==> src/rtl/mem_access.sv <==
`default_nettype none
// ============================================================================
// Module   : mem_access
// Purpose  : Pipeline memory-access stage. Turns the execute-stage bundle into
//            a req/ack data-memory transaction with byte lanes, extracts and
//            sign-extends load data, aborts stuck accesses after MAX_WAIT
//            cycles and presents one write-back beat per retired op.
// Options  : MEM_ALIGN_CHECK_EN - adds sticky AddrErr output and rejects
//            misaligned half/word accesses without touching memory.
// Revision : 1.0 - initial release
// ============================================================================
module mem_access #(
   parameter int MAX_WAIT = 15
) (
   input  logic        Clock,
   input  logic        nReset,
   input  logic        InValid,
   input  logic [31:0] Address,
   input  logic [31:0] StoreData,
   input  logic [4:0]  RAddrIn,
   input  logic        RegWriteIn,
   input  logic        MemReadIn,
   input  logic        MemtoRegIn,
   input  logic        MemWriteIn,
   input  logic [1:0]  MemSize,
   input  logic        MemSigned,
   output logic        Stall,
   output logic        DReq,
   output logic        DWrite,
   output logic [31:0] DAddr,
   output logic [3:0]  DByteEn,
   output logic [31:0] DWData,
   input  logic        DAck,
   input  logic [31:0] DRData,
   output logic [31:0] WBData,
   output logic [4:0]  RAddrOut,
   output logic        RegWriteOut,
   output logic        WBValid,
`ifdef MEM_ALIGN_CHECK_EN
   output logic        AddrErr,
`endif
   output logic        Timeout
);

   localparam int CNT_W = $clog2(MAX_WAIT + 1);

   typedef enum logic [0:0] {
      S_IDLE   = 1'b0,
      S_ACCESS = 1'b1
   } state_t;

   state_t             state_q;
   logic [CNT_W-1:0]   cnt_q;

   // Attributes of the in-flight access, captured when it is accepted
   logic [31:0]        addr_q;
   logic [1:0]         size_q;
   logic               sgn_q;
   logic [1:0]         lane_q;
   logic [4:0]         rd_q;
   logic               rw_q;
   logic               m2r_q;
   logic               load_q;

   // Registered output copies
   logic               dreq_q;
   logic               dwrite_q;
   logic [31:0]        daddr_q;
   logic [3:0]         dbe_q;
   logic [31:0]        dwdata_q;
   logic [31:0]        wbdata_q;
   logic [4:0]         raddr_q;
   logic               regwr_q;
   logic               wbvalid_q;
   logic               timeout_q;
`ifdef MEM_ALIGN_CHECK_EN
   logic               addrerr_q;
`endif

   logic               w_mem_op;
   logic               w_misalign;
   logic               w_last;
   logic [3:0]         w_be;
   logic [31:0]        w_wdata;
   logic [7:0]         w_byte;
   logic [15:0]        w_half;
   logic [31:0]        w_load;

   assign w_mem_op = MemReadIn | MemWriteIn;
   // Final permitted ACCESS cycle: no ack here means the access is abandoned
   assign w_last   = (cnt_q == CNT_W'(MAX_WAIT - 1));

`ifdef MEM_ALIGN_CHECK_EN
   assign w_misalign = ((MemSize == 2'b01) && Address[0]) ||
                       (MemSize[1] && (Address[1:0] != 2'b00));
`else
   assign w_misalign = 1'b0;
`endif

   // Stall is the only combinational output: hold upstream until retirement
   always_comb begin
      Stall = 1'b0;
      if (state_q == S_ACCESS)
         Stall = !DAck && !w_last;
      else
         Stall = InValid && w_mem_op && !w_misalign;
   end

   // Byte-lane enables and lane-replicated store data for the incoming op
   always_comb begin
      w_be    = 4'b1111;
      w_wdata = StoreData;
      case (MemSize)
         2'b00: begin
            w_be    = 4'b0001 << Address[1:0];
            w_wdata = {4{StoreData[7:0]}};
         end
         2'b01: begin
            w_be    = Address[1] ? 4'b1100 : 4'b0011;
            w_wdata = {2{StoreData[15:0]}};
         end
         default: begin
            w_be    = 4'b1111;
            w_wdata = StoreData;
         end
      endcase
   end

   // Load lane extraction with optional sign extension
   always_comb begin
      w_byte = DRData[7:0];
      case (lane_q)
         2'd0:    w_byte = DRData[7:0];
         2'd1:    w_byte = DRData[15:8];
         2'd2:    w_byte = DRData[23:16];
         default: w_byte = DRData[31:24];
      endcase
      w_half = lane_q[1] ? DRData[31:16] : DRData[15:0];
      case (size_q)
         2'b00:   w_load = {{24{sgn_q & w_byte[7]}}, w_byte};
         2'b01:   w_load = {{16{sgn_q & w_half[15]}}, w_half};
         default: w_load = DRData;
      endcase
   end

   // Access FSM with all registered outputs
   always_ff @(posedge Clock or negedge nReset) begin
      if (!nReset) begin
         state_q   <= S_IDLE;
         cnt_q     <= '0;
         addr_q    <= '0;
         size_q    <= '0;
         sgn_q     <= 1'b0;
         lane_q    <= '0;
         rd_q      <= '0;
         rw_q      <= 1'b0;
         m2r_q     <= 1'b0;
         load_q    <= 1'b0;
         dreq_q    <= 1'b0;
         dwrite_q  <= 1'b0;
         daddr_q   <= '0;
         dbe_q     <= '0;
         dwdata_q  <= '0;
         wbdata_q  <= '0;
         raddr_q   <= '0;
         regwr_q   <= 1'b0;
         wbvalid_q <= 1'b0;
         timeout_q <= 1'b0;
`ifdef MEM_ALIGN_CHECK_EN
         addrerr_q <= 1'b0;
`endif
      end else begin
         wbvalid_q <= 1'b0;
         case (state_q)
            S_IDLE: begin
               if (InValid) begin
                  if (w_mem_op && w_misalign) begin
                     // Rejected misaligned access retires immediately
                     wbvalid_q <= 1'b1;
                     wbdata_q  <= Address;
                     raddr_q   <= RAddrIn;
                     regwr_q   <= 1'b0;
`ifdef MEM_ALIGN_CHECK_EN
                     addrerr_q <= 1'b1;
`endif
                  end else if (w_mem_op) begin
                     state_q  <= S_ACCESS;
                     cnt_q    <= '0;
                     dreq_q   <= 1'b1;
                     dwrite_q <= MemWriteIn & !MemReadIn;
                     daddr_q  <= {Address[31:2], 2'b00};
                     dbe_q    <= w_be;
                     dwdata_q <= w_wdata;
                     addr_q   <= Address;
                     size_q   <= MemSize;
                     sgn_q    <= MemSigned;
                     lane_q   <= Address[1:0];
                     rd_q     <= RAddrIn;
                     rw_q     <= RegWriteIn;
                     m2r_q    <= MemtoRegIn;
                     load_q   <= MemReadIn;
                  end else begin
                     wbvalid_q <= 1'b1;
                     wbdata_q  <= Address;
                     raddr_q   <= RAddrIn;
                     regwr_q   <= RegWriteIn;
                  end
               end
            end
            default: begin
               if (DAck) begin
                  state_q   <= S_IDLE;
                  dreq_q    <= 1'b0;
                  wbvalid_q <= 1'b1;
                  raddr_q   <= rd_q;
                  regwr_q   <= rw_q & load_q;
                  wbdata_q  <= (load_q && m2r_q) ? w_load : addr_q;
               end else if (w_last) begin
                  state_q   <= S_IDLE;
                  dreq_q    <= 1'b0;
                  timeout_q <= 1'b1;
                  wbvalid_q <= 1'b1;
                  raddr_q   <= rd_q;
                  regwr_q   <= 1'b0;
                  wbdata_q  <= addr_q;
               end else begin
                  cnt_q <= cnt_q + CNT_W'(1);
               end
            end
         endcase
      end
   end

   assign DReq        = dreq_q;
   assign DWrite      = dwrite_q;
   assign DAddr       = daddr_q;
   assign DByteEn     = dbe_q;
   assign DWData      = dwdata_q;
   assign WBData      = wbdata_q;
   assign RAddrOut    = raddr_q;
   assign RegWriteOut = regwr_q;
   assign WBValid     = wbvalid_q;
   assign Timeout     = timeout_q;
`ifdef MEM_ALIGN_CHECK_EN
   assign AddrErr     = addrerr_q;
`endif

endmodule
`default_nettype wire

==> config.mk <==
export PLATFORM = ihp-sg13g2
export DESIGN_NAME = mem_access
export DESIGN_NICKNAME = d
export VERILOG_FILES = /design/src/rtl/mem_access.sv
export SDC_FILE = /design/constraint.sdc
export NUM_CORES = 1
export LEC_CHECK = 0
export ABC_AREA = 0
export BUFFER_PORTS_ARGS = -buffer_cell sg13g2_buf_1
export CAP_MARGIN = 15
export CORE_UTILIZATION = 30
export DETAILED_ROUTE_END_ITERATION = 12
export GPL_ROUTABILITY_DRIVEN = 0
export HOLD_SLACK_MARGIN = 0.12
export PLACE_DENSITY_LB_ADDON = 0.15
export SLEW_MARGIN = 40
export SYNTH_ARGS = -nofsm -noshare
export SYNTH_HDL_FRONTEND = slang
export SYNTH_SLANG_ARGS = --single-unit
==> constraint.sdc <==
create_clock -name Clock -period 1.5 [get_ports Clock]
set_input_delay 0.075 -clock Clock [delete_from_list [all_inputs] [get_ports Clock]]
set_output_delay 0.075 -clock Clock [all_outputs]
set_load 0.005 [all_outputs]
==> ihp-sg13g2_excerpts/config.mk <==
# Some lines of ihp-sg13g2/config.mk
# The design's config.mk overrides what is set with ?=.
export DONT_USE_CELLS += \
sg13g2_lgcp_1 \
sg13g2_sighold \
sg13g2_slgcp_1 \
sg13g2_dfrbp_2
export CORE_MARGIN ?= 17.5
export PLACE_DENSITY ?= 0.65
export MIN_ROUTING_LAYER    ?= Metal2
export MAX_ROUTING_LAYER    ?= Metal5
==> ihp-sg13g2_excerpts/tech.lef <==
# Some lines of ihp-sg13g2/lef/sg13g2_tech.lef
LAYER Metal1
  TYPE ROUTING ;
  DIRECTION HORIZONTAL ;
  PITCH 0.42 ;
  WIDTH 0.16 ;
END Metal1
LAYER Metal2
  TYPE ROUTING ;
  DIRECTION VERTICAL ;
  PITCH 0.48 ;
  WIDTH 0.20 ;
END Metal2
LAYER Metal3
  TYPE ROUTING ;
  DIRECTION HORIZONTAL ;
  PITCH 0.42 ;
  WIDTH 0.20 ;
END Metal3
LAYER Metal4
  TYPE ROUTING ;
  DIRECTION VERTICAL ;
  PITCH 0.48 ;
  WIDTH 0.20 ;
END Metal4
LAYER Metal5
  TYPE ROUTING ;
  DIRECTION HORIZONTAL ;
  PITCH 0.42 ;
  WIDTH 0.20 ;
END Metal5
# Some lines of ihp-sg13g2/lef/sg13g2_stdcell.lef
SITE CoreSite
  CLASS CORE ;
  SIZE 0.48 BY 3.78 ;
END CoreSite
==> ihp-sg13g2_excerpts/setRC.tcl <==
# Some lines of ihp-sg13g2/setRC.tcl
# kohm/um and pF/um, for estimates until the routed wires are extracted.
set_layer_rc -layer Metal2 -resistance 2.53519E-03 -capacitance 1.69121E-04
set_layer_rc -layer Metal3 -resistance 1.54329E-03 -capacitance 1.82832E-04
set_layer_rc -layer Metal4 -resistance 6.31424E-04 -capacitance 1.66454E-04
set_layer_rc -layer Metal5 -resistance 6.84051E-04 -capacitance 8.57431E-05
set_wire_rc -signal -resistance 2.07259E-03 -capacitance 1.73072E-04
set_wire_rc -clock -resistance 2.48603E-03 -capacitance 1.44812E-04
==> ihp-sg13g2_excerpts/cells.lib <==
/* Excerpt of the cell library that the flow read, with its values unchanged. Cells: for some kinds
   of gate, the type with the most total area after synthesis (run 1). It also covers part of the
   worst setup path after layout (run 1). Delay tables are given for some arcs of that path, cut to
   the rows and columns near its slews and loads. Of an arc's conditions, only those that set its
   delay on the path are kept. Further tables are examples, with their first few index points only.
   Everything else is left out. */
/* ihp-sg13g2/lib/sg13g2_stdcell_typ_1p20V_25C.lib */
library (sg13g2_stdcell_typ_1p20V_25C) {
  delay_model : table_lookup;
  capacitive_load_unit (1,pf);
  leakage_power_unit : "1pW";
  time_unit : "1ns";
  voltage_unit : "1V";
  nom_temperature : 25;
  nom_voltage : 1.2;
  operating_conditions (sg13g2_stdcell_typ_1p20V_25C) {
    process : 1;
    temperature : 25;
    voltage : 1.2;
  }
  lu_table_template (TIMING_DELAY_7x7ds1) {
    variable_1 : input_net_transition;
    variable_2 : total_output_net_capacitance;
  }
  power_lut_template (passive_POWER_7x1ds1) {
    variable_1 : input_transition_time;
  }
  cell (sg13g2_a22oi_1) {
    area : 10.8486;
    pin (Y) {
      direction : "output";
      function : "!((A1*A2)+(B1*B2))";
      max_capacitance : 0.3;
      timing () {
        related_pin : "A1";
        timing_sense : negative_unate;
        timing_type : combinational;
        when : "(A2 * B1)";
        cell_rise (TIMING_DELAY_7x7ds1) {
          index_1 ("0.0966, 0.174");
          index_2 ("0.001, 0.0234");
          values ( \
            "0.082028, 0.218856", \
            "0.0986505, 0.246579" \
          );
        }
      }
    }
    pin (A1) {
      direction : "input";
      capacitance : 0.00310361;
    }
    pin (A2) {
      direction : "input";
      capacitance : 0.00309569;
    }
    pin (B1) {
      direction : "input";
      capacitance : 0.00303787;
    }
    pin (B2) {
      direction : "input";
      capacitance : 0.00301539;
    }
  }
  cell (sg13g2_buf_1) {
    area : 7.2576;
    pin (X) {
      direction : "output";
      function : "A";
      max_capacitance : 0.3;
      timing () {
        related_pin : "A";
        timing_sense : positive_unate;
        timing_type : combinational;
        cell_rise (TIMING_DELAY_7x7ds1) {
          index_1 ("0.0966, 0.174, 0.3294");
          index_2 ("0.0234, 0.039, 0.0648");
          values ( \
            "0.149228, 0.192875, 0.26469", \
            "0.170779, 0.214343, 0.286279", \
            "0.202704, 0.246186, 0.317797" \
          );
        }
      }
    }
    pin (A) {
      direction : "input";
      capacitance : 0.00226339;
    }
  }
  cell (sg13g2_dfrbpq_1) {
    area : 48.9888;
    cell_leakage_power : 510.516;
    pin (Q) {
      direction : "output";
      function : "IQ";
      max_capacitance : 0.3;
      timing () {
        related_pin : "CLK";
        timing_sense : non_unate;
        timing_type : rising_edge;
        cell_rise (TIMING_DELAY_7x7ds1) {
          index_1 ("0.0186, 0.0966");
          index_2 ("0.0234, 0.039");
          values ( \
            "0.221556, 0.264872", \
            "0.259702, 0.303134" \
          );
        }
      }
    }
    pin (CLK) {
      direction : "input";
      capacitance : 0.00276968;
      internal_power () {
        rise_power (passive_POWER_7x1ds1) {
          index_1 ("0.0186, 0.0966, 0.174");
          values ( \
            "0.0110468, 0.0106605, 0.0106869" \
          );
        }
      }
    }
    pin (D) {
      direction : "input";
      capacitance : 0.00141962;
    }
    pin (RESET_B) {
      direction : "input";
      capacitance : 0.00508666;
    }
    ff (IQ,IQN) {
      clear : "RESET_B'";
      clocked_on : "CLK";
      next_state : "D";
    }
  }
  cell (sg13g2_inv_1) {
    area : 5.4432;
    pin (Y) {
      direction : "output";
      function : "!(A)";
      max_capacitance : 0.3;
      timing () {
        related_pin : "A";
        timing_sense : negative_unate;
        timing_type : combinational;
        cell_fall (TIMING_DELAY_7x7ds1) {
          index_1 ("0.0966, 0.174, 0.3294");
          index_2 ("0.001, 0.0234, 0.039, 0.0648");
          values ( \
            "0.0396842, 0.11785, 0.155482, 0.21366", \
            "0.0504068, 0.151895, 0.196172, 0.259858", \
            "0.0639681, 0.20284, 0.259958, 0.33725" \
          );
        }
      }
    }
    pin (A) {
      direction : "input";
      capacitance : 0.00286745;
    }
  }
  cell (sg13g2_mux2_1) {
    area : 18.144;
    cell_leakage_power : 246.339;
    pin (X) {
      direction : "output";
      function : "(!S*A0)+(S*A1)";
      max_capacitance : 0.3;
    }
    pin (A0) {
      direction : "input";
      capacitance : 0.00278055;
    }
    pin (A1) {
      direction : "input";
      capacitance : 0.00288461;
    }
    pin (S) {
      direction : "input";
      capacitance : 0.00505031;
    }
  }
  cell (sg13g2_nor2b_1) {
    area : 9.072;
    pin (Y) {
      direction : "output";
      function : "!(A+!B_N)";
      max_capacitance : 0.3;
      timing () {
        related_pin : "A";
        timing_sense : negative_unate;
        timing_type : combinational;
        cell_fall (TIMING_DELAY_7x7ds1) {
          index_1 ("0.0186, 0.0966");
          index_2 ("0.001, 0.0234");
          values ( \
            "0.0218649, 0.0737125", \
            "0.0430792, 0.119788" \
          );
        }
      }
    }
    pin (A) {
      direction : "input";
      capacitance : 0.00292348;
    }
    pin (B_N) {
      direction : "input";
      capacitance : 0.00226593;
    }
  }
  cell (sg13g2_nor4_1) {
    area : 10.8864;
    pin (Y) {
      direction : "output";
      function : "!(A+B+C+D)";
      max_capacitance : 0.3;
      timing () {
        related_pin : "C";
        timing_sense : negative_unate;
        timing_type : combinational;
        cell_rise (TIMING_DELAY_7x7ds1) {
          index_1 ("0.0186, 0.0966");
          index_2 ("0.001, 0.0234, 0.039");
          values ( \
            "0.0976314, 0.364548, 0.54786", \
            "0.121566, 0.390387, 0.574334" \
          );
        }
      }
    }
    pin (A) {
      direction : "input";
      capacitance : 0.00298675;
    }
    pin (B) {
      direction : "input";
      capacitance : 0.003003;
    }
    pin (C) {
      direction : "input";
      capacitance : 0.00297233;
    }
    pin (D) {
      direction : "input";
      capacitance : 0.00283259;
    }
  }
  cell (sg13g2_o21ai_1) {
    area : 9.072;
    cell_leakage_power : 126.64;
    pin (Y) {
      direction : "output";
      function : "!((A1+A2)*B1)";
      max_capacitance : 0.3;
      timing () {
        related_pin : "A2";
        timing_sense : negative_unate;
        timing_type : combinational;
        cell_fall (TIMING_DELAY_7x7ds1) {
          index_1 ("0.174, 0.3294");
          index_2 ("0.001, 0.0234, 0.039");
          values ( \
            "0.0752713, 0.197652, 0.26575", \
            "0.0903018, 0.244209, 0.320506" \
          );
        }
      }
    }
    pin (A1) {
      direction : "input";
      capacitance : 0.00337155;
    }
    pin (A2) {
      direction : "input";
      capacitance : 0.0033406;
    }
    pin (B1) {
      direction : "input";
      capacitance : 0.00320963;
    }
  }
}
# --- Word level (Yosys, flattened, before mapping) ---
# Index checks and enable logic that the tools add are counted.
word_totals:
  regBits: 158
  input_bits: 112
classes:
  n_addsub: 1
  eq_ne: 9
  shifts: 1
  n_mux: 42
  bitwise_logic: 7
  reduce_logical: 16
ops:
  columns: ["op", "n"]
  rows:
  - ["$mux 32", 6]
  - ["$pmux 32 s2", 2]
  - ["$mux 5", 5]
  - ["$mux 4", 6]
  - ["$pmux 8 s3", 1]
  - ["$mux 1", 20]
  - ["$mux 16", 1]
  - ["$reduce_and 3->1", 4]
  - ["$pmux 4 s2", 1]
  - ["$eq 2x1->1 const B", 3]
  - ["$logic_not 2->1", 3]
  - ["$ne 2x2->1 const B", 3]
  - ["$add 4x1->4 const B", 1]
  - ["$and 1x1->1", 4]
  - ["$eq 4x4->1 const B", 1]
  - ["$reduce_and 4->1", 1]
  - ["$reduce_bool 2->1", 2]
  - ["$shl 1x2->4 const A", 1]
  - ["$logic_and 1x1->1", 3]
  - ["$logic_not 1->1", 3]
  - ["$ne 3x2->1 const B", 1]
  - ["$eq 2x2->1 const B", 1]
  - ["$not 1->1", 2]
  - ["$or 1x1->1", 1]

# --- Logic depth before layout (Yosys ltp) ---
# Gate-level depths: netlist (run 1).
depth:
  word_depth: 7
  mapped_depth: 9

# --- Worst setup path before layout (run 1) ---
# No wires, ideal clock.
synth_path:
  path_type: "reg-to-reg"
  from: "register state_q"
  to: "register wbdata_q[7] (netlist: WBData[7])"
  setup_ns: 0.119
  arrival_time_ns: 0.971
  required_ns: 1.381
  path_slack_ns: 0.410
  path_stages_with_launch: 9
  period_less_slack_ns: 1.090
  cell_sequence: "dfrbpq_1 -> buf_8 -> nor2b_2 -> o21ai_1 -> o21ai_1 -> buf_4 -> buf_16 -> mux2_1 -> a21o_1"
synth_between:
  elab_chain_cells: 2
  word_cells_on_any_way: 5
synth_rtl:
  columns: ["item", "line", "text"]
  rows:
  - ["start: declaration", "52", "state_t state_q;"]
  - ["start signal: assignment", "149", "state_q <= S_IDLE;"]
  - ["start signal: assignment", "187", "state_q <= S_ACCESS;"]
  - ["start signal: assignment", "212", "state_q <= S_IDLE;"]
  - ["$ne 3x2->1 (no source line), or another cell as far along", null, null]
  - ["$reduce_and 3->1 (no source line)", null, null]
  - ["end signal: assignment", "180", "wbdata_q <= Address;"]
  - ["end signal: assignment", "204", "wbdata_q <= Address;"]
  - ["end signal: assignment", "217", "wbdata_q <= (load_q && m2r_q) ? w_load : addr_q;"]
  - ["end: declaration", "71", "logic [31:0] wbdata_q;"]
# Several ways; a longest one is shown, not always the timed one.
# A chain may end at the register's enable or synchronous reset.

# --- Cells and area after synthesis (run 1), for the excerpt's cell types ---
synth_cells_by_type:
  columns: ["cell", "n", "total_area_um2"]
  rows:
  - ["dfrbpq_1", 126, 6172.6]
  - ["mux2_1", 41, 743.9]
  - ["o21ai_1", 75, 680.4]
  - ["buf_1", 57, 413.7]
  - ["nor2b_1", 39, 353.8]
  - ["a22oi_1", 26, 282.1]
  - ["inv_1", 33, 179.6]
  - ["nor4_1", 3, 32.7]
  - ["types not in the excerpt (23)", 323, 3166.1]
  - ["all cells", 723, 12024.9]

# --- Cell delays on the worst setup path of the routed design (run 1) ---
# Extracted parasitics: loads include the wires, and delays are computed at the effective capacitance, not at the whole load.
layout_path_start:
  path_type: "reg-to-reg"
  launch_clk_at_ns: 0.3607
layout_arcs:
  columns: ["cell", "pins", "edges", "wire_delay_in_ns", "input_transition_ns", "load_cap_pF", "cell_delay_ns", "out_arrival_ns"]
  rows:
  - ["dfrbpq_1", "CLK->Q", "rise->rise", 0.0000, 0.0226, 0.0234, 0.2234, 0.5841]
  - ["buf_1", "A->X", "rise->rise", 0.0002, 0.1010, 0.0290, 0.1659, 0.7503]
  - ["buf_1", "A->X", "rise->rise", 0.0003, 0.1244, 0.0434, 0.2125, 0.9631]
  - ["inv_1", "A->Y", "rise->fall", 0.0004, 0.1820, 0.0274, 0.1659, 1.1293]
  - ["a22oi_1", "A1->Y", "fall->rise", 0.0002, 0.1193, 0.0061, 0.1188, 1.2483]
  - ["nor2b_1", "A->Y", "rise->fall", 0.0001, 0.0940, 0.0043, 0.0534, 1.3018]
  - ["nor4_1", "C->Y", "fall->rise", 0.0000, 0.0343, 0.0100, 0.2101, 1.5119]
  - ["o21ai_1", "A2->Y", "rise->fall", 0.0002, 0.2291, 0.0039, 0.0977, 1.6098]
layout_capture:
  arrival_time_ns: 1.6098
  required_ns: 1.7360
  path_slack_ns: 0.1262

==> out/qor.yml, run 1 <==
timing:
  fin_tns_setup_ns: 0
  setup_violations: 0
  fmax_mhz: 728
  min_period_ns: 1.37
  fin_skew_ns: 0.0103
  rsz0062_at_grt: "false"
  hold_violations: 0
  relSlewSlack_pct: 85.2
  drv_fanout: 1
  slew_viol_final: 0
  tightest_slew_ns: 0.372
  finalCritPeriodShare_pct: 91.6
worst_setup_path:
  max_stage_delay_ns: 0.22
  r2r-end: "WBData[8]"
  r2r-start: "addr_q[1]"
  cp-start-kind: "flip-flop"
  cp_data_arrival_time_ns: 1.61
  cp_max_fo: 8
  critPathKind: "reg -> reg"
  endpoint_kind: "flip-flop"
  cpMaxStageDelayCell: "dfrbpq_1"
  critPathTopFamily: "buffers and inverters"
  worst-path-buf-inv: 3
  critPathRequiredTime_ns: 1.74
  reg2reg_setup_slack_ns: 0.13
  cp_common_cell: "buf_1"
  rr_worst_depth: 7
  worstPathCellList: "buf_1, buf_1, inv_1, a22oi_1, nor2b_1, nor4_1, o21ai_1"
pwr:
  p_leak_nw: 1490
  peakVddDrop_v: 0.0160
  power.density_mw_per_mm2: 734
  p_total_mw: 12.7
logic_synthesis:
  synth_warnings: 1
  syn_inst: 723
  ys.flop_type: "dfrbpq_1"
  synth_seq_cells: 126
  synth_cell_type_count: 31
  avgSynthCellArea_um2: 16.6
  netlist_area_mm2: 0.0120
  yosysSeqAreaShare_pct: 51.3
min_path:
  min_path_cells: 3
  holdPathEnd: "size_q[0]"
  hp-start: "MemSize[0]"
  hp-class: "in -> reg"
clock_tree:
  cts_tree: "built"
  cts-root-buf: "buf_8"
  clock_latency_ns: 0.37
  cts_buffer_depth: 3
  cts_buffers: 49
  htreeDepth: 5
  clock-sinks: 126
  clk_pin_slew_ns: 0.02
flow_run:
  drv_cap: 0
cells_and_area:
  nets: 1255
  layout_common_cells: "buf_1 (302), dfrbpq_1 (126), dlygate4sd3_1 (125), nand2_1 (87), o21ai_1 (75)"
  syn2layout_area_growth_pct: 44.0
  final_common_cell: "buf_1"
  drive_above_1_share_pct: 7.35
  nFillCells: 2400
  num_antenna_cells: 0
routing:
  routedWlPerCell_um: 30.5
  dr.pass1.iters: 4
  vias: 6488
  wirelength_um: 34900
  antenna_left: 0
  drt_iter0_drc: 287
  drc_errors: 0
  vias_per_cell: 5.68
grt:
  grt_antenna_before_repair: 0
  grt_pass1_vias: 7114
  grt_max_degree: 17
  grt_pass1_wl_um: 52000
  grt-ovfl-total: 0
  gr-usage-all-layers_pct: 8.33
die:
  die_h_um: 235
  num_rows: 52
  start_util_pct: 30.6
  tap_cells: 0
  die_x_um: 235
  core_region_area_mm2: 0.0392
  io_pins: 223
  die-area_mm2: 0.0553
outcome:
  status: "complete, but fails checks"
  violations: "fanout limit"
placement:
  io_buffers: 220
  hpwl_um: 27300
## worst min-delay path, delay by kind of cell
family	cells	cell delay [ns]
muxes	1	0.14
buffers and inverters	2	0.26
## cell type report
class,instances,area [µm²],share of cell area (%)
flip-flops and latches,126,6170,35.6
multi-input cells,472,4790,27.7
repair buffers,458,4640,26.8
clock buffers,49,1500,8.68
inverters,34,187,1.08
tie cells,2,14.5,0.0838
clock inverters,2,10.9,0.0629
## sequential cells by signal (all words and copies together) (netlist names)
register	flops
addr_q	31
rw_q	1
DAddr	1
Timeout	1
sgn_q	1
size_q	2
state_q	1
WBValid	1
DReq	1
DWData	32
m2r_q	1
load_q	1
rd_q	5
RAddrOut	5
DByteEn	4
WBData	32
DWrite	1
RegWriteOut	1
cnt_q	4
## synthesized netlist by cell type, types with 2 or more instances
| library cell | n | area share, % |
|---|---|---|
| nor2_1 | 11 | 0.66 |
| nand3_1 | 6 | 0.45 |
| or3_1 | 7 | 0.74 |
| nand2b_1 | 34 | 2.6 |
| mux2_1 | 41 | 6.2 |
| nand3b_1 | 2 | 0.21 |
| buf_1 | 57 | 3.4 |
| a21o_1 | 13 | 1.4 |
| nor3_1 | 15 | 1.1 |
| a21oi_1 | 68 | 5.1 |
| and2_1 | 10 | 0.75 |
| o21ai_1 | 75 | 5.7 |
| a221oi_1 | 29 | 3.5 |
| buf_4 | 4 | 0.48 |
| nor2b_1 | 39 | 2.9 |
| nand2_1 | 87 | 5.3 |
| dfrbpq_1 | 126 | 51 |
| buf_2 | 21 | 1.6 |
| a22oi_1 | 26 | 2.3 |
| buf_8 | 7 | 1.4 |
| nor4_1 | 3 | 0.27 |
| inv_1 | 33 | 1.5 |
## cells by family after synthesis
| family | share of synthesized area, % |
|---|---|
| other cells | 0.0604 |
| compound gates | 18.1 |
| flops | 51.3 |
| xor+xnor | 0.121 |
| simple gates | 15.4 |
| buf+inv | 8.81 |
| mux | 6.19 |
## layer usage
layer / GRT usage [%] / wire length (µm)
Metal2: 19.3 / 17600
Metal3: 14.4 / 16800
Metal4: 0.0315 / 396
Metal5: 0 / 13
## power breakdown
group | switching [mW] | internal (mW) | total (mW)
combinational | 1.14 | 1.12 | 2.26
sequential | 0.342 | 5.66 | 6.00
clock | 1.29 | 3.16 | 4.45
## repair_timing
item,in CTS,in global routing
hold buffers,125,0
endpoints found under the setup margin,0,1
gates resized for setup,0,2
setup buffers,0,1
endpoints found under the hold margin,119,0
## how the worst max path moves through the flow
stage / end / start / slack, ns / cells past startpoint
finish: WBData[8] / addr_q[1] / 0.13 / 7
global route: Stall / MemReadIn / 0.007 / 9
CTS: Stall / MemReadIn / 0.04 / 8
detailed placement: WBData[9] / addr_q[1] / 0.12 / 7
global placement: WBData[9] / addr_q[1] / 0.19 / 7
floorplan: WBData[7] / state_q / 0.41 / 8
## metrics by stage
step	cell area [µm²]	hold WS (ns)	setup slack (ns)	cells	util, %
after floorplan	12000	0.156	0.410	724	-
after global placement	13700	0.255	0.194	966	35.0
after detailed placement	13700	0.251	0.124	966	35.0
after CTS	17300	0.145	0.0434	1142	44.1
after global routing	17300	0.163	0.00730	1143	44.1
final	17300	0.159	0.126	1143	44.1
Power figures use the tool's default switching activity.
==> run 2, diff against run 1 <==
--- a/config.mk
+++ b/config.mk
@@ -9,6 +9,7 @@
 export BUFFER_PORTS_ARGS = -buffer_cell sg13g2_buf_1
 export CAP_MARGIN = 15
 export CORE_UTILIZATION = 30
+export CTS_CLUSTER_DIAMETER = 30
 export DETAILED_ROUTE_END_ITERATION = 12
 export GPL_ROUTABILITY_DRIVEN = 0
 export HOLD_SLACK_MARGIN = 0.12
==> constraint.sdc (replaced) <==
create_clock -name Clock -period 1.7 [get_ports Clock]
set_input_delay 0.085 -clock Clock [delete_from_list [all_inputs] [get_ports Clock]]
set_output_delay 0.085 -clock Clock [all_outputs]
set_load 0.005 [all_outputs]
==> run 2 against run 1 <==
Effect of this change:
- the run still ends with fanout limit unresolved
- combinational power decreased by 10%
- sequential share of layout area increased by 0.27 points
- count of clock-buffer cells in the layout is the same
- hold slack worse by 0.0035 ns
- setup slack lost 0.026 ns
- cell count fell by 1.0%
- via count shrank 0.29%
- clock power down 12%
- power fell by 11%
- final area down 0.75%
- clock skew is 0.0017 ns higher
- critical path depth grew 1
- critical endpoint is now WBData[6]
- highest routed layer is now Metal4
==> out/qor.yml, run 2 (same netlist as run 1, synthesis figures left out) <==
pwr:
  p_comb_share_pct: 18.0  # +0.2 points
  p_switching_mw: 2.47  # -11%
  peakVddDrop_v: 0.0112  # -30%
  p_sw_share_pct: 21.9  # +0.083 points
  share_seq_of_total_power_pct: 47.1  # about the same
  p_leak_nw: 1510  # +0.70%
  power.density_mw_per_mm2: 655  # -11%
  p_int_mw: 8.78  # -12%
  clockPowerShare_pct: 34.9  # about the same
clock_tree:
  cts_tree: "built"
  cts_buffer_depth: 3  # unchanged
  clock-sinks: 126  # unchanged
  cts-root-buf: "buf_8"
  cts_buffers: 49  # unchanged
  htreeDepth: 5  # unchanged
  clk_pin_slew_ns: 0.02  # about the same
  clock_latency_ns: 0.37  # about the same
grt:
  grt_antenna_before_repair: 0  # unchanged
  grt_max_degree: 17  # unchanged
  gr-usage-all-layers_pct: 8.36  # +0.035 points
  grt_pass1_wl_um: 51800  # -0.39%
  grt_pass1_vias: 7119  # +0.070%
  grt-ovfl-total: 0  # unchanged
die:
  die_x_um: 235  # unchanged
  io_pins: 223  # unchanged
  tap_cells: 0  # unchanged
  start_util_pct: 30.6  # unchanged
  core_region_area_mm2: 0.0392  # unchanged
  die-area_mm2: 0.0553  # unchanged
  die_h_um: 235  # unchanged
  num_rows: 52  # unchanged
worst_setup_path:
  cp_max_fo: 8  # unchanged
  max_stage_delay_ns: 0.38  # +0.16 ns
  r2r-end: "WBData[6]"
  cp_data_arrival_time_ns: 1.85  # +0.24 ns
  critPathKind: "reg -> reg"
  worstPathCellList: "buf_1, buf_1, nand3b_1, a21oi_1, a221oi_1, a21o_1, a22oi_1, dlygate4sd3_1"
  rr_worst_depth: 8  # +1
  cp_common_cell: "buf_1"
  crit_start: "addr_q[1]"
  critical_path_depth: 8  # +1
  critPathRequiredTime_ns: 1.95  # +0.21 ns
  r2r-start: "addr_q[1]"
  cpMaxStageDelayCell: "dlygate4sd3_1"
  reg2reg_setup_slack_ns: 0.10  # -0.03 ns
  endpoint_kind: "flip-flop"
  cp-start-kind: "flip-flop"
  endpoint: "WBData[6]"
  critPathTopFamily: "buffers and inverters"
  worst-path-buf-inv: 3  # unchanged
placement:
  hpwl_um: 27400  # +0.39%
  place_ws_ns: 0.314  # +0.190 ns
  io_buffers: 220  # unchanged
routing:
  antenna_left: 0  # unchanged
  routedWlPerCell_um: 31.3  # +2.5%
  vias: 6469  # -0.29%
  drt_iter0_drc: 289  # +0.70%
  wirelength_um: 35400  # +1.4%
  dr.pass1.iters: 4  # unchanged
  drc_errors: 0  # unchanged
  vias_per_cell: 5.72  # +0.77%
cells_and_area:
  layout_common_cells: "buf_1 (298), dfrbpq_1 (126), dlygate4sd3_1 (122), nand2_1 (87), o21ai_1 (75)"
  syn2layout_area_growth_pct: 42.9
  drive_above_1_share_pct: 6.98  # -0.36 points
  seq_area_mm2: 0.00617  # unchanged
  final_common_cell: "buf_1"
  nets: 1243  # -0.96%
  nFillCells: 2412  # +0.50%
  multi_input_area_mm2: 0.00479  # about the same
  num_antenna_cells: 0  # unchanged
outcome:
  violations: "fanout limit"
  status: "complete, but fails checks"
timing:
  fin_tns_setup_ns: 0  # unchanged
  hold_violations: 0  # unchanged
  fmax_mhz: 625  # -14%
  slew_viol_final: 0  # unchanged
  rsz0062_at_grt: "false"
  fin_ws_ns: 0.100  # -0.0259 ns
  setup_violations: 0  # unchanged
  finalCritPeriodShare_pct: 94.1  # +2.5 points
  fin_skew_ns: 0.0120  # +0.00173 ns
  relSlewSlack_pct: 85.3  # +0.19 points
  min_period_ns: 1.60  # +0.226 ns
  tightest_slew_ns: 0.368  # -0.00475 ns
  drv_fanout: 1  # unchanged
min_path:
  hp-class: "in -> async"
flow_run:
  drv_cap: 0  # unchanged
==> run 2: changes by cell type in the layout (fill, tap and decap cells not counted) <==
cell / delta
a21oi_1: +1
dlygate4sd3_1: -3
buf_1: -4
buf_2: -4
buf_4: -1
nor2b_2: +1
a21oi_2: -1
nor2b_1: -1
==> run 2: layout make-up <==
cell class,count,share of cell area [%]
inverters,34,1.09
clock buffers,49,8.75
tie cells,2,0.0844
repair buffers,446,26.2
flip-flops and latches,126,35.9
multi-input cells,472,27.9
clock inverters,2,0.0633
==> run 2: power by group through the flow <==
stage / clock network (mW) / logic, mW / registers, mW
floorplan: 0 / 1.08 / 5.24
global placement: 0 / 1.80 / 5.33
detailed placement: 0 / 1.81 / 5.32
CTS: 3.97 / 2.03 / 5.30
global route: 4.13 / 2.25 / 5.36
finish: 3.93 / 2.03 / 5.30
==> run 2: per-stage QoR <==
step	hold slack, ns	instance area, µm²	total power [mW]	instances	util (%)
2_1_floorplan	0.166	12000	6.32	724	-
3_3_place_gp	0.261	13600	7.13	954	34.7
3_5_place_dp	0.258	13600	7.13	954	34.7
4_1_cts	0.135	17100	11.3	1127	43.7
5_1_grt	0.125	17200	11.7	1131	43.8
6_report	0.156	17200	11.3	1131	43.8
==> run 2: worst min-delay path by stage <==
| stage | start | to | slack [ns] | depth (start not counted) |
|---|---|---|---|---|
| 2_1_floorplan | MemReadIn | DWrite | 0.17 | 1 |
| 3_3_place_gp | Address[26] | addr_q[26] | 0.26 | 3 |
| 3_5_place_dp | Address[26] | addr_q[26] | 0.26 | 3 |
| 4_1_cts | DRData[7] | WBData[7] | 0.13 | 4 |
| 5_1_grt | DRData[7] | WBData[7] | 0.12 | 4 |
| 6_report | nReset | Timeout | 0.16 | 1 |
==> run 2: layer usage <==
metal | vias up | track usage (%) | wire [µm]
Metal3 | 80 | 14.7 | 17200
Metal5 | - | 0 | 0
Metal4 | 0 | 0 | 478
Metal2 | 2992 | 19.1 | 17700
Metal1 | 3397 | - | -
==> run 2: timing repair <==
| action | 4_1_cts | 5_1_grt |
|---|---|---|
| endpoints found under the setup margin | 0 | 5 |
| hold endpoints to repair | 116 | 0 |
| gates resized for setup | 0 | 3 |
| setup buffers | 0 | 4 |
| hold buffers | 122 | 0 |
==> run 2: worst register-to-register path, stage by stage, from the launching register on <==
cell and delay [ns]:
dfrbpq_1 0.22, buf_1 0.18, buf_1 0.17, nand3b_1 0.14, a21oi_1 0.11, a221oi_1 0.06
a21o_1 0.14, a22oi_1 0.08, dlygate4sd3_1 0.38
==> run 3, diff against run 2 <==
--- a/config.mk
+++ b/config.mk
@@ -9,6 +9,7 @@
 export BUFFER_PORTS_ARGS = -buffer_cell sg13g2_buf_1
 export CAP_MARGIN = 15
 export CORE_UTILIZATION = 30
+export CTS_BUF_LIST = sg13g2_buf_16
 export CTS_CLUSTER_DIAMETER = 30
 export DETAILED_ROUTE_END_ITERATION = 12
 export GPL_ROUTABILITY_DRIVEN = 0
==> constraint.sdc (replaced) <==
create_clock -name Clock -period 1.7 [get_ports Clock]
set_input_delay 0.085 -clock Clock [delete_from_list [all_inputs] [get_ports Clock]]
set_output_delay 0.085 -clock Clock [all_outputs]
set_load 0.02 [all_outputs]
==> run 3 against run 2 <==
Effect of this change:
- the run still ends with fanout limit unresolved
- via count shrank 1.6%
- sequential share of layout area decreased by 0.63 points
- register-to-register slack gained 0.21 ns
- combinational power rose by 13%
==> out/qor.yml, run 3 (same netlist as run 1, synthesis figures left out) <==
grt:
  grt_pass1_vias: 6870  # -3.5%
  gr-usage-all-layers_pct: 8.27  # -0.091 points
  grt_max_degree: 17  # unchanged
  grt-ovfl-total: 0  # unchanged
  grt_antenna_before_repair: 0  # unchanged
  grt_pass1_wl_um: 50700  # -2.0%
worst_setup_path:
  cp-start-kind: "input pin"
  r2r-end: "WBData[0]"
  endpoint_kind: "output port"
  critPathRequiredTime_ns: 1.62  # -0.33 ns
  cp_max_fo: 6  # -2
  critPathKind: "in -> out"
  cp_data_arrival_time_ns: 1.43  # -0.42 ns
  rr_worst_depth: 7  # -1
  reg2reg_setup_slack_ns: 0.31  # +0.21 ns
  r2r-start: "addr_q[1]"
outcome:
  status: "complete, but fails checks"
  violations: "fanout limit"
timing:
  hold_violations: 0  # unchanged
  min_period_ns: 1.51  # -0.0876 ns
  fin_skew_ns: 0.0133  # +0.00134 ns
  rsz0062_at_grt: "false"
  finalCritPeriodShare_pct: 89.0  # -5.2 points
  drv_fanout: 1  # unchanged
  slew_viol_final: 0  # unchanged
  fmax_mhz: 661  # +5.8%
  relSlewSlack_pct: 81.8  # -3.5 points
  whs_ns: 0.151  # -0.00496 ns
  setup_violations: 0  # unchanged
  fin_tns_setup_ns: 0  # unchanged
  tightest_slew_ns: 0.456  # +0.0887 ns
clock_tree:
  clock-sinks: 126  # unchanged
  clock_latency_ns: 0.29  # -0.08 ns
  htreeDepth: 5  # unchanged
  cts-root-buf: "buf_16"
  cts_buffers: 49  # unchanged
  clk_pin_slew_ns: 0.02  # about the same
  cts_tree: "built"
  postCtsSetupBuffers: 0  # unchanged
  cts_buffer_depth: 3  # unchanged
pwr:
  peakVddDrop_v: 0.0119  # +6.4%
  p_switching_mw: 3.03  # +23%
  p_int_mw: 10.1  # +15%
  p_leak_nw: 1500  # -0.31%
  p_sw_share_pct: 23.1  # +1.2 points
  share_seq_of_total_power_pct: 40.4  # -6.7 points
  power.density_mw_per_mm2: 751  # +15%
  clockPowerShare_pct: 42.2  # +7.3 points
  p_comb_share_pct: 17.4  # -0.6 points
cells_and_area:
  num_antenna_cells: 0  # unchanged
  layout_common_cells: "buf_1 (296), dfrbpq_1 (126), dlygate4sd3_1 (103), nand2_1 (87), o21ai_1 (75)"
  syn2layout_area_growth_pct: 45.5
  nFillCells: 2359  # -2.2%
  drive_above_1_share_pct: 6.69  # -0.29 points
  nets: 1218  # -2.0%
  final_common_cell: "buf_1"
routing:
  routed-wl-metal3_um: 17000  # -1.2%
  routedWlPerCell_um: 31.3  # +0.25%
  dr.pass1.iters: 4  # unchanged
  vias_per_cell: 5.76  # +0.63%
  drt_iter0_drc: 280  # -3.1%
  drc_errors: 0  # unchanged
  wl_metal2_um: 17200  # -2.9%
  antenna_left: 0  # unchanged
  dr.max_layer_used: "Metal4"
  metal4_wirelength_um: 497  # +4.0%
  wirelength_um: 34700  # -2.0%
  vias: 6366  # -1.6%
placement:
  hpwl_um: 27100  # -0.95%
  io_buffers: 220  # unchanged
die:
  start_util_pct: 30.6  # unchanged
  core_region_area_mm2: 0.0392  # unchanged
  die_x_um: 235  # unchanged
  die_h_um: 235  # unchanged
  die-area_mm2: 0.0553  # unchanged
  tap_cells: 0  # unchanged
  num_rows: 52  # unchanged
  io_pins: 223  # unchanged
min_path:
  hp-class: "in -> reg"
  min_path_cells: 4
  hp-start: "DRData[29]"
  holdPathEnd: "WBData[29]"
flow_run:
  drv_cap: 0  # unchanged
[run 3: cell types whose count changed in the layout (fill, tap and decap cells not counted), moves of 2 or more]
cell	previous run	this run
buf_1	298	296
buf_8	39	4
buf_16	16	49
dlygate4sd3_1	122	103
buf_4	6	3
[run 3: per-stage QoR]
stage / std cells / util, % / power (mW) / setup slack [ns] / area, µm²
2_1_floorplan: 724 / - / 6.68 / 0.610 / 12000
3_3_place_gp: 952 / 34.6 / 7.48 / 0.357 / 13600
3_5_place_dp: 952 / 34.6 / 7.48 / 0.351 / 13600
4_1_cts: 1106 / 44.6 / 13.2 / 0.170 / 17500
5_1_grt: 1106 / 44.6 / 13.6 / 0.0251 / 17500
6_report: 1106 / 44.6 / 13.1 / 0.188 / 17500
[run 3: power by group through the flow]
stage	Clock, mW	Combinational [mW]	Sequential (mW)
after floorplan	0	1.17	5.51
after global placement	0	2.15	5.33
after detailed placement	0	2.15	5.32
after CTS	5.60	2.31	5.31
after global routing	5.74	2.52	5.37
final	5.54	2.29	5.30
[run 3: repair_timing]
| item | CTS | global route |
|---|---|---|
| hold buffers | 103 | 0 |
| resized for setup | 0 | 0 |
| hold endpoints to repair | 113 | 0 |
[run 3: final cells by class]
type / count / area [µm²] / share of cell area, %
inverters: 34 / 187 / 1.07
tie cells: 2 / 14.5 / 0.0830
clock inverters: 2 / 10.9 / 0.0622
flip-flops and latches: 126 / 6170 / 35.3
multi-input cells: 472 / 4790 / 27.4
repair buffers: 421 / 4100 / 23.5
clock buffers: 49 / 2220 / 12.7
[run 3: how the worst max path moves through the flow]
stage / startpoint / to / slack [ns] / cells after the start
after floorplan: state_q / WBData[7] / 0.61 / 8
after global placement: DAck / WBData[27] / 0.36 / 7
after detailed placement: cnt_q[0] / WBData[2] / 0.35 / 6
after CTS: MemReadIn / Stall / 0.17 / 7
after global routing: MemReadIn / Stall / 0.03 / 7
final: MemReadIn / Stall / 0.19 / 7
[run 3: routing by layer]
metal / GRT usage [%] / vias to the layer above
Metal4: 0.0394 / 0
Metal5: 0 / -
Metal1: - / 3345
Metal2: 18.8 / 2949
Metal3: 14.6 / 72
[run 3: critical path, stage by stage]
cell	delay, ns
dlygate4sd3_1	0.35
buf_1	0.12
o21ai_1	0.11
nor2_1	0.30
nor2_1	0.19
a21oi_1	0.12
buf_1	0.15
